<file path="src/rtl/wb_trace_buffer.sv">
// Write-back trace buffer: queues 32-bit write-back words in a FIFO and
// streams them out LSB-first as bytes over a valid/ready link.
module wb_trace_buffer #(
  parameter int DEPTH = 16,
  parameter int CNT_W = 5
) (
  input  logic             clk,
  input  logic             reset,
  input  logic             wb_valid,
  input  logic [31:0]      wb_data,
  output logic [7:0]       tx_data,
  output logic             tx_valid,
  input  logic             tx_ready,
  output logic [CNT_W-1:0] count,
  output logic             full,
  output logic             empty,
  output logic             overflow,
  output logic             dbg_state
);

  localparam int PW = $clog2(DEPTH);
  localparam logic [CNT_W-1:0] DEPTH_C = CNT_W'(DEPTH);

  typedef enum logic {IDLE = 1'b0, SEND = 1'b1} state_t;

  state_t           state;
  logic [31:0]      mem [DEPTH];
  logic [PW-1:0]    wp;
  logic [PW-1:0]    rp;
  logic [31:0]      sr;
  logic [1:0]       bi;
  logic             hs;
  logic             pop;
  logic             push;
  logic             drop;
  logic [CNT_W-1:0] count_nxt;

  // Valid/ready: a byte transfers on a rising edge where tx_valid and
  // tx_ready are both high; tx_valid/tx_data hold while the consumer stalls.
  assign hs   = (state == SEND) && tx_ready;
  // Pop only looks at registered empty, so a same-cycle push is never seen.
  assign pop  = !empty && ((state == IDLE) || (hs && (bi == 2'd3)));
  assign push = wb_valid && (!full || pop);
  assign drop = wb_valid && full && !pop;

  always_comb begin
    count_nxt = count;
    if (push && !pop)
      count_nxt = count + 1'b1;
    else if (pop && !push)
      count_nxt = count - 1'b1;
  end

  always_ff @(posedge clk) begin
    if (push)
      mem[wp] <= wb_data;
  end

  always_ff @(posedge clk) begin
    if (reset) begin
      wp       <= '0;
      rp       <= '0;
      count    <= '0;
      full     <= 1'b0;
      empty    <= 1'b1;
      overflow <= 1'b0;
      state    <= IDLE;
      sr       <= '0;
      bi       <= '0;
    end else begin
      if (push)
        wp <= wp + 1'b1;
      if (pop)
        rp <= rp + 1'b1;
      count <= count_nxt;
      full  <= (count_nxt == DEPTH_C);
      empty <= (count_nxt == '0);
      if (drop)
        overflow <= 1'b1;

      case (state)
        IDLE: begin
          if (pop) begin
            sr    <= mem[rp];
            bi    <= '0;
            state <= SEND;
          end
        end
        SEND: begin
          if (tx_ready) begin
            if (bi != 2'd3) begin
              sr <= {8'h00, sr[31:8]};
              bi <= bi + 1'b1;
            end else if (pop) begin
              sr <= mem[rp];
              bi <= '0;
            end else begin
              state <= IDLE;
            end
          end
        end
      endcase
    end
  end

  assign tx_valid  = (state == SEND);
  assign tx_data   = sr[7:0];
  assign dbg_state = state;

endmodule

</file>
<file path="config.mk">
export PLATFORM = ihp-sg13g2
export DESIGN_NAME = wb_trace_buffer
export DESIGN_NICKNAME = d
export VERILOG_FILES = /design/src/rtl/wb_trace_buffer.sv
export SDC_FILE = /design/constraint.sdc
export NUM_CORES = 1
export LEC_CHECK = 0
export BUFFER_PORTS_ARGS = -buffer_cell sg13g2_buf_2
export CELL_PAD_IN_SITES_DETAIL_PLACEMENT = 2
export CELL_PAD_IN_SITES_GLOBAL_PLACEMENT = 2
export CORE_MARGIN = 18
export CORE_UTILIZATION = 50
export CTS_CLUSTER_SIZE = 4
export DETAILED_ROUTE_END_ITERATION = 16
export PLACE_DENSITY = 0.95
export SYNTH_ARGS = -nofsm -noshare
export SYNTH_HDL_FRONTEND = slang
export SYNTH_SLANG_ARGS = --single-unit
export TNS_END_PERCENT = 5
</file>
<file path="constraint.sdc">
create_clock -name clk -period 3.3 [get_ports clk]
set_input_delay 0.165 -clock clk [delete_from_list [all_inputs] [get_ports clk]]
set_output_delay 0.165 -clock clk [all_outputs]
set_load 0.02 [all_outputs]
</file>
<file path="ihp-sg13g2_excerpts/config.mk">
# Excerpt of ihp-sg13g2/config.mk
# A value set with ?= is a default, which the design's own settings replace.
export DONT_USE_CELLS += \
sg13g2_lgcp_1 \
sg13g2_sighold \
sg13g2_slgcp_1 \
sg13g2_dfrbp_2
export IO_PLACER_V ?= Metal2
export IO_PLACER_H ?= Metal3
export CORE_MARGIN ?= 17.5
export PLACE_DENSITY ?= 0.65
export MIN_ROUTING_LAYER    ?= Metal2
export MAX_ROUTING_LAYER    ?= Metal5
</file>
<file path="ihp-sg13g2_excerpts/tech.lef">
# Excerpt of ihp-sg13g2/lef/sg13g2_tech.lef
LAYER Metal1
  TYPE ROUTING ;
  DIRECTION HORIZONTAL ;
  PITCH 0.42 ;
  WIDTH 0.16 ;
END Metal1
LAYER Metal2
  TYPE ROUTING ;
  DIRECTION VERTICAL ;
  PITCH 0.48 ;
  WIDTH 0.20 ;
END Metal2
LAYER Metal3
  TYPE ROUTING ;
  DIRECTION HORIZONTAL ;
  PITCH 0.42 ;
  WIDTH 0.20 ;
END Metal3
LAYER Metal4
  TYPE ROUTING ;
  DIRECTION VERTICAL ;
  PITCH 0.48 ;
  WIDTH 0.20 ;
END Metal4
LAYER Metal5
  TYPE ROUTING ;
  DIRECTION HORIZONTAL ;
  PITCH 0.42 ;
  WIDTH 0.20 ;
END Metal5
# Excerpt of ihp-sg13g2/lef/sg13g2_stdcell.lef
SITE CoreSite
  CLASS CORE ;
  SIZE 0.48 BY 3.78 ;
END CoreSite
</file>
<file path="ihp-sg13g2_excerpts/setRC.tcl">
# Excerpt of ihp-sg13g2/setRC.tcl
# Resistance in kohm and capacitance in pF, per um of wire. Final timing uses extracted values instead.
set_layer_rc -layer Metal2 -resistance 2.53519E-03 -capacitance 1.69121E-04
set_layer_rc -layer Metal3 -resistance 1.54329E-03 -capacitance 1.82832E-04
set_layer_rc -layer Metal4 -resistance 6.31424E-04 -capacitance 1.66454E-04
set_layer_rc -layer Metal5 -resistance 6.84051E-04 -capacitance 8.57431E-05
set_wire_rc -signal -resistance 2.07259E-03 -capacitance 1.73072E-04
set_wire_rc -clock -resistance 2.48603E-03 -capacitance 1.44812E-04
</file>
<file path="ihp-sg13g2_excerpts/cells.lib">
/* An excerpt, not the whole library; the values are those that the flow read. Cells: for some kinds
   of gate, the type with the most instances after synthesis of the first run. Some cells of the
   worst setup path after layout of the first run are included. Some of that path's arcs have their
   delay table, with only the index points near the path's slews and loads. Of an arc's conditions,
   only those that set its delay on the path are kept. Everything else is left out. */
/* ihp-sg13g2/lib/sg13g2_stdcell_typ_1p20V_25C.lib */
library (sg13g2_stdcell_typ_1p20V_25C) {
  delay_model : table_lookup;
  capacitive_load_unit (1,pf);
  leakage_power_unit : "1pW";
  time_unit : "1ns";
  voltage_unit : "1V";
  nom_temperature : 25;
  nom_voltage : 1.2;
  operating_conditions (sg13g2_stdcell_typ_1p20V_25C) {
    process : 1;
    temperature : 25;
    voltage : 1.2;
  }
  lu_table_template (TIMING_DELAY_7x7ds1) {
    variable_1 : input_net_transition;
    variable_2 : total_output_net_capacitance;
  }
  cell (sg13g2_a221oi_1) {
    area : 14.5152;
    pin (Y) {
      direction : "output";
      function : "!((A1*A2)+(B1*B2)+C1)";
      max_capacitance : 0.3;
      timing () {
        related_pin : "B1";
        timing_sense : negative_unate;
        timing_type : combinational;
        when : "(A1 * !A2 * B2 * !C1)";
        cell_fall (TIMING_DELAY_7x7ds1) {
          index_1 ("0.0186, 0.0966, 0.174");
          index_2 ("0.0234, 0.039, 0.0648");
          values ( \
            "0.140543, 0.204977, 0.311165", \
            "0.182867, 0.247744, 0.354006", \
            "0.22022, 0.288454, 0.39594" \
          );
        }
      }
    }
    pin (A1) {
      direction : "input";
      capacitance : 0.00296655;
    }
    pin (A2) {
      direction : "input";
      capacitance : 0.00300247;
    }
    pin (B1) {
      direction : "input";
      capacitance : 0.00292453;
    }
    pin (B2) {
      direction : "input";
      capacitance : 0.00302059;
    }
    pin (C1) {
      direction : "input";
      capacitance : 0.0028559;
    }
  }
  cell (sg13g2_buf_1) {
    area : 7.2576;
    cell_leakage_power : 110.317;
    pin (X) {
      direction : "output";
      function : "A";
      max_capacitance : 0.3;
      timing () {
        related_pin : "A";
        timing_sense : positive_unate;
        timing_type : combinational;
        cell_rise (TIMING_DELAY_7x7ds1) {
          index_1 ("0.174, 0.3294");
          index_2 ("0.0648, 0.108, 0.18");
          values ( \
            "0.286279, 0.406452, 0.606907", \
            "0.317797, 0.437829, 0.63809" \
          );
        }
      }
    }
    pin (A) {
      direction : "input";
      capacitance : 0.00226339;
    }
  }
  cell (sg13g2_dfrbpq_1) {
    area : 48.9888;
    cell_leakage_power : 510.516;
    pin (Q) {
      direction : "output";
      function : "IQ";
      max_capacitance : 0.3;
      timing () {
        related_pin : "CLK";
        timing_sense : non_unate;
        timing_type : rising_edge;
        cell_rise (TIMING_DELAY_7x7ds1) {
          index_1 ("0.0186, 0.0966, 0.174");
          index_2 ("0.0234, 0.039, 0.0648, 0.108");
          values ( \
            "0.221556, 0.264872, 0.336742, 0.456284", \
            "0.259702, 0.303134, 0.374646, 0.494267", \
            "0.28525, 0.328671, 0.400172, 0.519756" \
          );
        }
      }
    }
    pin (CLK) {
      direction : "input";
      capacitance : 0.00276968;
    }
    pin (D) {
      direction : "input";
      capacitance : 0.00141962;
    }
    pin (RESET_B) {
      direction : "input";
      capacitance : 0.00508666;
    }
    ff (IQ,IQN) {
      clear : "RESET_B'";
      clocked_on : "CLK";
      next_state : "D";
    }
  }
  cell (sg13g2_mux2_1) {
    area : 18.144;
    cell_leakage_power : 246.339;
    pin (X) {
      direction : "output";
      function : "(!S*A0)+(S*A1)";
      max_capacitance : 0.3;
      timing () {
        related_pin : "S";
        timing_sense : negative_unate;
        timing_type : combinational;
        when : "(A0 * !A1)";
        cell_fall (TIMING_DELAY_7x7ds1) {
          index_1 ("0.0966, 0.174, 0.3294");
          index_2 ("0.001, 0.0234");
          values ( \
            "0.171992, 0.237997", \
            "0.193266, 0.259153", \
            "0.223782, 0.289763" \
          );
        }
      }
    }
    pin (A0) {
      direction : "input";
      capacitance : 0.00278055;
    }
    pin (A1) {
      direction : "input";
      capacitance : 0.00288461;
    }
    pin (S) {
      direction : "input";
      capacitance : 0.00505031;
    }
  }
  cell (sg13g2_nor2_2) {
    area : 10.8864;
    pin (Y) {
      direction : "output";
      function : "!(A+B)";
      max_capacitance : 0.3;
      timing () {
        related_pin : "A";
        timing_sense : negative_unate;
        timing_type : combinational;
        cell_rise (TIMING_DELAY_7x7ds1) {
          index_1 ("0.0966, 0.174, 0.3294");
          index_2 ("0.0648, 0.108");
          values ( \
            "0.258155, 0.383367", \
            "0.286174, 0.411712", \
            "0.338018, 0.468399" \
          );
        }
      }
    }
    pin (A) {
      direction : "input";
      capacitance : 0.00580332;
    }
    pin (B) {
      direction : "input";
      capacitance : 0.00560432;
    }
  }
  cell (sg13g2_or4_1) {
    area : 14.5152;
    pin (X) {
      direction : "output";
      function : "(A+B+C+D)";
      max_capacitance : 0.3;
      timing () {
        related_pin : "D";
        timing_sense : positive_unate;
        timing_type : combinational;
        cell_fall (TIMING_DELAY_7x7ds1) {
          index_1 ("0.0966, 0.174, 0.3294");
          index_2 ("0.0234, 0.039, 0.0648");
          values ( \
            "0.253652, 0.295168, 0.357419", \
            "0.278023, 0.319844, 0.382225", \
            "0.317814, 0.359922, 0.422907" \
          );
        }
      }
    }
    pin (A) {
      direction : "input";
      capacitance : 0.00258785;
    }
    pin (B) {
      direction : "input";
      capacitance : 0.00249715;
    }
    pin (C) {
      direction : "input";
      capacitance : 0.00246439;
    }
    pin (D) {
      direction : "input";
      capacitance : 0.00238229;
    }
  }
}
</file>
-- The excerpt's cells in the synthesized netlist of the first run
- cells by type (cell type ; count ; area of all instances (um2)):
    dfrbpq_1 ; 567 ; 27776.6
    mux2_1 ; 567 ; 10287.6
    buf_1 ; 117 ; 849.1
    nor2_2 ; 12 ; 130.6
    a221oi_1 ; 4 ; 58.1
    or4_1 ; 3 ; 43.5
    types not in the excerpt (30) ; 538 ; 9730.5
    total ; 1808 ; 48876.2

-- Slew, load and delay along the final worst setup path of the first run
Extracted parasitics: loads include the wires, and delays are computed at the effective capacitance, not at the whole load.
- kind: register to register
- clock arrival at the launching flip-flop: 0.4068 ns
- arc by arc (cell type ; pins ; edges ; wire delay to the input (ns) ; slew at the input (ns) ; load (pF) ; arc delay (ns)):
    dfrbpq_1 ; CLK to Q ; rise to rise ; 0.0000 ; 0.0223 ; 0.0424 ; 0.2758
    and2_1 ; B to X ; rise to rise ; 0.0004 ; 0.1765 ; 0.0170 ; 0.1738
    a221oi_1 ; B1 to Y ; rise to fall ; 0.0002 ; 0.0814 ; 0.0403 ; 0.2443
    or4_1 ; D to X ; fall to fall ; 0.0005 ; 0.2635 ; 0.0293 ; 0.3166
    nor2_2 ; A to Y ; fall to rise ; 0.0004 ; 0.1235 ; 0.0878 ; 0.3331
    buf_2 ; A to X ; rise to rise ; 0.0016 ; 0.3870 ; 0.0997 ; 0.3113
    buf_1 ; A to X ; rise to rise ; 0.0047 ; 0.2091 ; 0.0747 ; 0.3202
    mux2_1 ; S to X ; rise to fall ; 0.0015 ; 0.3076 ; 0.0204 ; 0.2762
- arrival: 2.6680 ns
- required time: 3.5739 ns
- path slack: 0.9058 ns

==> impl_metrics.toml, run 1 <==
[cells_and_area]
drive_above_1_share_pct = 11.02
multi_input_area_mm2 = 0.01753
nFillCells = 4615
area_delta_synth_final_pct = 25.73
fin_cells = 2660
nets = 2683
fin_area_mm2 = 0.06145
ff_latch_area_mm2 = 0.02778
diodes = 0
fin_util_pct = 63.55

[timing]
setup_violations = 0
max_freq_mhz = 417.7
fin_skew_ns = 0.01668
rsz0062_at_grt = "false"
maxSlewHeadroom_pct = 61.83
finalCritPeriodShare_pct = 72.55
finalHoldViolCount = 0
layout_setup_ws_ns = 0.9058
fanout_violations = 1
maxSlewViolCount = 0
fin_setup_tns_ns = 0
period_needed_ns = 2.394
worst_slew_pin_slew_ns = 0.9570

[yosys]
yosysUniqueCellTypes = 36
synth-main-ff-cell = "dfrbpq_1"
synth-simple-area-share_pct = 3.820
synth-compound-area-share_pct = 2.505
syn_area_mm2 = 0.04888
synth_comb_area_leader = "multiplexers"
synth.avg_cell_area_um2 = 27.03
ys_seq_area_share_pct = 56.83
synth_warnings = 1
synth_seq_cells = 567
syn_inst = 1808
synth_xor_area_share_pct = 0.2970
yosys-mux-area-fraction_pct = 29.23

[routing]
num_vias = 20400
drt_iter0_drc = 2075
postRouteAntennaNets = 0
dr.pass1.iters = 5
wl_um = 158400
via_per_inst = 7.670
drc = 0
wl_per_cell_um = 59.54

[run_status]
status = "finished with violations"
failed_checks = "max-fanout violations"

[worst_setup_path]
startpoint = "bi[0]"
endpoint_kind = "register"
cp_top_family = "simple AND/OR/NAND/NOR gates"
crit_type = "register to register"
crit_fanout = 8
cpPeakStageDelay_ns = 0.33
crit_arrival_ns = 2.67
critPathRequiredTime_ns = 3.57
critPathSlowestCell = "nor2_2"
worst-path-buf-inv = 2
r2r_start = "bi[0]"
worstPathCellList = "and2_1, a221oi_1, or4_1, nor2_2, buf_2, buf_1, mux2_1"
cp-start-kind = "register"

[placed_design]
dp_slack_ns = 1.097
place_congestion = 0.4498
io_buffers = 53
place_area_mm2 = 0.05166
dp.cells = 2424
hpwl_um = 78370

[worst_hold_path]
min_from = "wb_data[0]"
hold_class = "primary input to register"

[run]
maxCapViolCount = 0

[floorplan]
io_pins = 54
core_mm2 = 0.09671
tap-cell-count = 0
start_util_pct = 50.54
num_rows = 82
die_x_um = 348.7
die-height_um = 348.7
dieArea_mm2 = 0.1216

[cts]
clock_sink_count = 567
cts_buffers = 191
worstSkewPairLatency_ns = 0.42
clkSlewWorstSetupHoldPaths_ns = 0.02
h-tree-depth = 5
clockBufferDepth = 4
tritoncts = "built"
postCtsResizedCells = 0
root_buffer = "buf_16"

[global_route]
globalRouteTotalUtil_pct = 16.81
grt_pass1_wl_um = 219100
grt_overflow_total = 0
grt_max_degree = 17
grt_pass1_vias = 20750
antenna_found_initial = 0

[power_and_ir_drop]
ir_drop_mv = 11.09
leakage_uw = 2.723
powerDensity_mw_per_mm2 = 421.3
## synth_stat cells (25+ instances only)
master | n | area share [%]
buf_8 | 43 | 2.1
nor2_1 | 39 | 0.58
buf_16 | 25 | 2.3
nor3_1 | 29 | 0.54
o21ai_1 | 41 | 0.76
nand2_1 | 29 | 0.43
a22oi_1 | 52 | 1.2
mux2_1 | 567 | 21
buf_1 | 117 | 1.7
dfrbpq_1 | 567 | 57
buf_2 | 26 | 0.48
mux4_1 | 105 | 8.2
## power breakdown
part / switching [uW] / total [uW] / internal (uW)
Sequential: 501 / 11000 / 10400
Clock: 3630 / 12600 / 9010
Combinational: 1220 / 2300 / 1080
## layout by cell type, fill, tap and decap left out, types with 39 or more instances in the layout
cell type / count
buf_2: 67
a22oi_1: 52
dfrbpq_1: 567
buf_1: 209
nor2_1: 39
mux4_1: 105
buf_16: 205
tiehi: 567
o21ai_1: 41
mux2_1: 567
## routing by layer
metal	part of all wire, %	up-vias	global-route usage, %	routed length [um]
Metal5	0.047	-	0	74
Metal4	8.1	15	2.133	12870
Metal3	37	1200	21.81	57840
Metal2	55	10920	46.04	87580
Metal1	-	8262	-	-
## stage by stage
step	hold slack (ns)	total power, uW
after global placement	0.3040	12650
after CTS	0.008123	25370
after global routing	0.009590	26270
after detailed placement	0.3058	12810
after floorplan	0.2877	12260
final	0.05214	25890
## kinds of logic after synthesis
group / count (synthesis)
muxes: 672
DFF: 567
buffers and inverters: 245
and+or+nand+nor: 191
AOI/OAI and AO/OA: 122
xor gates and xnor gates: 10
other: 1
## registers in the layout, indices dropped and copies added, names as in the netlist, named ones only
register / count
sr: 32
wp: 4
count: 5
bi: 2
empty: 1
rp: 4
overflow: 1
dbg_state: 1
mem: 512
full: 1
## what timing repair did
item,in CTS,in global routing
hold endpoints to repair,63,0
setup buffers,0,0
hold buffers,30,0
## layout make-up
type,count,area share [%]
Clock inverter,1,0.008857
Multi-Input combinational cell,995,28.52
Inverter,18,0.1653
Tie cell,567,6.696
Sequential cell,567,45.20
Timing Repair Buffer,307,4.278
Clock buffer,205,15.13
## final timing paths
path	to	cells after the start	slack [ns]
worst min-delay path	mem[12][0]	2	0.05
worst max register to register	mem[9][22]	7	0.91
worst max-delay path	mem[9][22]	7	0.91
worst min register to register	mem[4][24]	1	0.32
No activity file was read; power rests on OpenSTA's default activity.
==> inputs of run 2 (changes only) <==
--- a/config.mk
+++ b/config.mk
@@ -9,10 +9,10 @@
 export CELL_PAD_IN_SITES_DETAIL_PLACEMENT = 2
 export CELL_PAD_IN_SITES_GLOBAL_PLACEMENT = 2
 export CORE_MARGIN = 18
-export CORE_UTILIZATION = 50
+export CORE_UTILIZATION = 48
 export CTS_CLUSTER_SIZE = 4
 export DETAILED_ROUTE_END_ITERATION = 16
-export PLACE_DENSITY = 0.95
+export PLACE_DENSITY = 0.92
 export SYNTH_ARGS = -nofsm -noshare
 export SYNTH_HDL_FRONTEND = slang
 export SYNTH_SLANG_ARGS = --single-unit
==> constraint.sdc (replaced) <==
create_clock -name clk -period 2.4 [get_ports clk]
set_input_delay 0.12 -clock clk [delete_from_list [all_inputs] [get_ports clk]]
set_output_delay 0.12 -clock clk [all_outputs]
set_load 0.02 [all_outputs]
==> impl_metrics.toml, run 2 (synthesized netlist as in run 1, its figures left out) <==
[power_and_ir_drop]
powerDensity_mw_per_mm2 = 575.1
ir_drop_mv = 13.56
leakage_uw = 3.000
total_power_uw = 35460

[cts]
cts_setup_buffers = 0
root_buffer = "buf_16"
tritoncts = "built"
clkSlewWorstSetupHoldPaths_ns = 0.02
cts_buffers = 191
postCtsResizedCells = 0
worstSkewPairLatency_ns = 0.42
hold_buffers = 32
h-tree-depth = 5
clockBufferDepth = 4
clock_sink_count = 567

[routing]
via_per_inst = 7.378
num_vias = 19720
dr.pass1.iters = 5
drt_iter0_drc = 1697
wl_per_cell_um = 56.38
wl_um = 150700
drc = 0
postRouteAntennaNets = 0

[cells_and_area]
largest_register_ffs = 512
drive_above_1_share_pct = 11.63
nets = 2696
multi_input_area_mm2 = 0.01753
reg_top3 = "mem (512), sr (32), count (5)"
diodes = 0
area_delta_synth_final_pct = 26.15
ff_latch_area_mm2 = 0.02778
final_cell_mix = "567 x mux2_1, 567 x dfrbpq_1, 567 x tiehi, 205 x buf_16, 202 x buf_1"
top_register = "mem"
nFillCells = 4949

[worst_setup_path]
crit_type = "register to register"
critPathRequiredTime_ns = 2.67
crit_fanout = 8
crit_arrival_ns = 2.48
endpoint_kind = "register"
cp-start-kind = "register"

[global_route]
grt_pass1_vias = 20670
grt_max_degree = 17
globalRouteTotalUtil_pct = 15.45
grt_overflow_total = 0
antenna_found_initial = 0
grt_pass1_wl_um = 210900

[worst_hold_path]
hold_class = "primary input to register"

[timing]
fanout_violations = 1
max_freq_mhz = 451.9
layout_setup_ws_ns = 0.1873
setup_violations = 0
finalCritPeriodShare_pct = 92.20
maxSlewViolCount = 0
rsz0062_at_grt = "false"
hold_slack_ns = 0.1152
worst_slew_pin_slew_ns = 0.7686
fin_setup_tns_ns = 0
finalHoldViolCount = 0
period_needed_ns = 2.213
fin_skew_ns = 0.02121
maxSlewHeadroom_pct = 69.34

[floorplan]
dieArea_mm2 = 0.1261
start_util_pct = 48.30
io_pins = 54
num_rows = 84
die-height_um = 355.1
tap-cell-count = 0
core_mm2 = 0.1012
die_x_um = 355.1

[placed_design]
hpwl_um = 75030
dp_slack_ns = 0.3924
place_congestion = 0.4584
io_buffers = 53

[run_status]
failed_checks = "max-fanout violations"
status = "finished with violations"

[run]
maxCapViolCount = 0
[run 2: changes by cell type in the layout (fill, tap and decap cells not counted)]
cell	previous run	this run
buf_2	67	77
buf_1	209	202
buf_4	1	7
buf_8	0	2
dlygate4sd3_1	30	32
[run 2: final cells by class]
type	count	share of cell area (%)
tie	567	6.674
clock inverter	1	0.008828
sequential	567	45.05
inverter	18	0.1648
clock buffer	205	15.08
timing repair buffer	320	4.599
multi-input combinational	995	28.43
[run 2: metrics by stage]
step	instances	utilization, %	cell area [um^2]
2_1_floorplan	2374	-	52990
3_3_place_gp	2435	51.22	51830
3_5_place_dp	2435	51.22	51830
4_1_cts	2673	60.93	61660
5_1_grt	2673	60.93	61660
6_report	2673	60.93	61660
[run 2: worst paths after layout]
check | cells past startpoint | startpoint | slack [ns] | end
min reg2reg | 1 | mem[8][25] | 0.32 | mem[8][25]
max reg2reg | 6 | bi[0] | 0.19 | mem[9][0]
min | 3 | wb_data[20] | 0.12 | mem[1][20]
max | 6 | bi[0] | 0.19 | mem[9][0]
[run 2: per-layer routing]
metal   part of all wire, %  routed length, um  vias to the layer above  GRT usage [%]
Metal5                0.013                 20                        -              0
Metal3                   37              56050                      863          20.51
Metal2                   57              86280                    10570          42.55
Metal4                  5.5               8343                        6          1.218
Metal1                    -                  -                     8285              -
[run 2: worst max-delay path, cell delays in order (launching register included)]
cell      delay (ns)
dfrbpq_1        0.27
and2_1          0.18
a221oi_1        0.27
or4_1           0.33
nor2_2          0.43
buf_1           0.34
mux2_1          0.25
[run 2: where the power goes]
group	internal, uW	switching, uW	total [uW]
Clock	12400	4870	17300
Sequential	14400	641	15000
Combinational	1500	1690	3190
Total	28300	7200	35500
==> inputs of run 3 (changes only) <==
--- a/config.mk
+++ b/config.mk
@@ -9,10 +9,12 @@
 export CELL_PAD_IN_SITES_DETAIL_PLACEMENT = 2
 export CELL_PAD_IN_SITES_GLOBAL_PLACEMENT = 2
 export CORE_MARGIN = 18
-export CORE_UTILIZATION = 48
+export CORE_UTILIZATION = 49
+export CTS_BUF_LIST = sg13g2_buf_4 sg13g2_buf_8
 export CTS_CLUSTER_SIZE = 4
 export DETAILED_ROUTE_END_ITERATION = 16
-export PLACE_DENSITY = 0.92
+export PLACE_DENSITY = 0.93
+export SETUP_SLACK_MARGIN = 0.15
 export SYNTH_ARGS = -nofsm -noshare
 export SYNTH_HDL_FRONTEND = slang
 export SYNTH_SLANG_ARGS = --single-unit
==> impl_metrics.toml, run 3 (synthesized netlist as in run 1, its figures left out) <==
[placed_design]
hpwl_um = 76290
dp.cells = 2440
io_buffers = 53
place_congestion = 0.4567

[worst_setup_path]
crit_fanout = 8
cpPeakStageDelay_ns = 0.50
critPathSlowestCell = "nor2_1"
crit_arrival_ns = 2.34
reg2reg_to = "sr[16]"
cp-start-kind = "register"
worst-path-buf-inv = 2
cp_top_family = "simple AND/OR/NAND/NOR gates"
r2r_slack_ns = 0.33
critPathRequiredTime_ns = 2.68
r2r_cells = 6
crit_type = "register to register"
endpoint_kind = "register"
worstPathCellList = "buf_1, nor2_1, buf_1, nand2_1, and4_1, nor3_1"
cpMostUsedCell = "buf_1"

[cells_and_area]
nets = 2703
drive_above_1_share_pct = 12.05
fin_cells = 2680
largest_register_ffs = 512
fin_util_pct = 58.00
final_cell_mix = "567 x mux2_1, 567 x dfrbpq_1, 567 x tiehi, 215 x buf_8, 195 x buf_1"
diodes = 0
reg_top3 = "mem (512), sr (32), count (5)"
area_delta_synth_final_pct = 17.40
top_register = "mem"

[worst_hold_path]
hold_end = "mem[2][31]"
min_from = "wb_data[31]"
hold_class = "primary input to register"
hold_depth = 3

[power_and_ir_drop]
power.switching_uw = 5700
ir_drop_mv = 9.416
switching_share_pct = 20.49
p_clk_share_pct = 35.3
pwr-share-seq_pct = 53.8
intPower_uw = 22110
leakage_uw = 2.976
powerDensity_mw_per_mm2 = 484.7
p_comb_share_pct = 10.9

[global_route]
grt_pass1_wl_um = 191700
grt_overflow_total = 0
grt_max_degree = 17
grt_pass1_vias = 20170
antenna_found_initial = 0
globalRouteTotalUtil_pct = 14.11

[cts]
cts_setup_buffers = 0
h-tree-depth = 5
tritoncts = "built"
clockBufferDepth = 4
worstSkewPairLatency_ns = 0.47
hold_buffers = 32
root_buffer = "buf_8"
postCtsResizedCells = 0
cts_buffers = 191
clkSlewWorstSetupHoldPaths_ns = 0.03
clock_sink_count = 567

[timing]
finalHoldViolCount = 0
period_needed_ns = 2.066
setup_violations = 0
finalCritPeriodShare_pct = 86.08
fin_skew_ns = 0.04145
worst_slew_pin_slew_ns = 0.8542
maxSlewHeadroom_pct = 65.93
fanout_violations = 1
maxSlewViolCount = 0
rsz0062_at_grt = "false"
max_freq_mhz = 484.1
fin_setup_tns_ns = 0

[routing]
drc = 0
via_per_inst = 7.094
drt_iter0_drc = 1501
wl_um = 134700
postRouteAntennaNets = 0
num_vias = 19010
wl_per_cell_um = 50.27
dr.pass1.iters = 5

[floorplan]
die_x_um = 351.8
die-height_um = 351.8
dieArea_mm2 = 0.1238
tap-cell-count = 0
core_mm2 = 0.09894
num_rows = 83
io_pins = 54
start_util_pct = 49.40

[run]
maxCapViolCount = 0

[run_status]
failed_checks = "max-fanout violations"
status = "finished with violations"
-- run 3: power by group through the flow --
stage	logic [uW]	clock network, uW	registers, uW
after global routing	3180	10200	15000
after CTS	2860	9620	14900
final	3020	9820	15000
after detailed placement	2660	0	15000
after global placement	2540	0	14900
after floorplan	2160	0	14700
-- run 3: worst max-delay path by stage --
stage | to | slack [ns] | cells after the start
after floorplan | mem[4][10] | 1.0 | 11
after global placement | mem[8][20] | 0.57 | 6
after detailed placement | mem[8][28] | 0.49 | 6
after CTS | mem[9][7] | 0.37 | 7
after global routing | mem[9][7] | 0.23 | 7
final | sr[16] | 0.33 | 6
-- run 3: layout make-up --
| type | count | area (um^2) |
|---|---|---|
| inverters | 18 | 101.6 |
| fillers | 5161 | 41560 |
| clock inverters | 1 | 5.443 |
| clock buffers | 205 | 4835 |
| multi-input cells | 995 | 17530 |
| repair buffers | 327 | 3021 |
| flip-flops and latches | 567 | 27780 |
| tie cells | 567 | 4115 |
-- run 3: routing by layer --
layer | vias to the layer above | routed length, um | track usage, %
Metal2 | 9867 | 75960 | 37.88
Metal1 | 8332 | - | -
Metal5 | - | 31 | 0
Metal4 | 8 | 8111 | 1.512
Metal3 | 804 | 50610 | 19.07
-- run 3: worst reg2reg max path: cells and delay by family, from the launching register on --
| kind | cells | stage delay (ns) |
|---|---|---|
| DFF | 1 | 0.28 |
| and+or+nand+nor | 4 | 1.01 |
| buffers and inverters | 2 | 0.63 |
-- run 3: stage by stage --
stage	area (um^2)	setup WS, ns	hold slack, ns	power (uW)
after floorplan	52990	0.9953	0.2877	16860
after global placement	51990	0.5723	0.2751	17420
after detailed placement	51990	0.4866	0.2960	17620
after CTS	57350	0.3710	0.03176	27400
after global routing	57380	0.2302	0.03684	28440
final	57380	0.3342	0.09624	27810
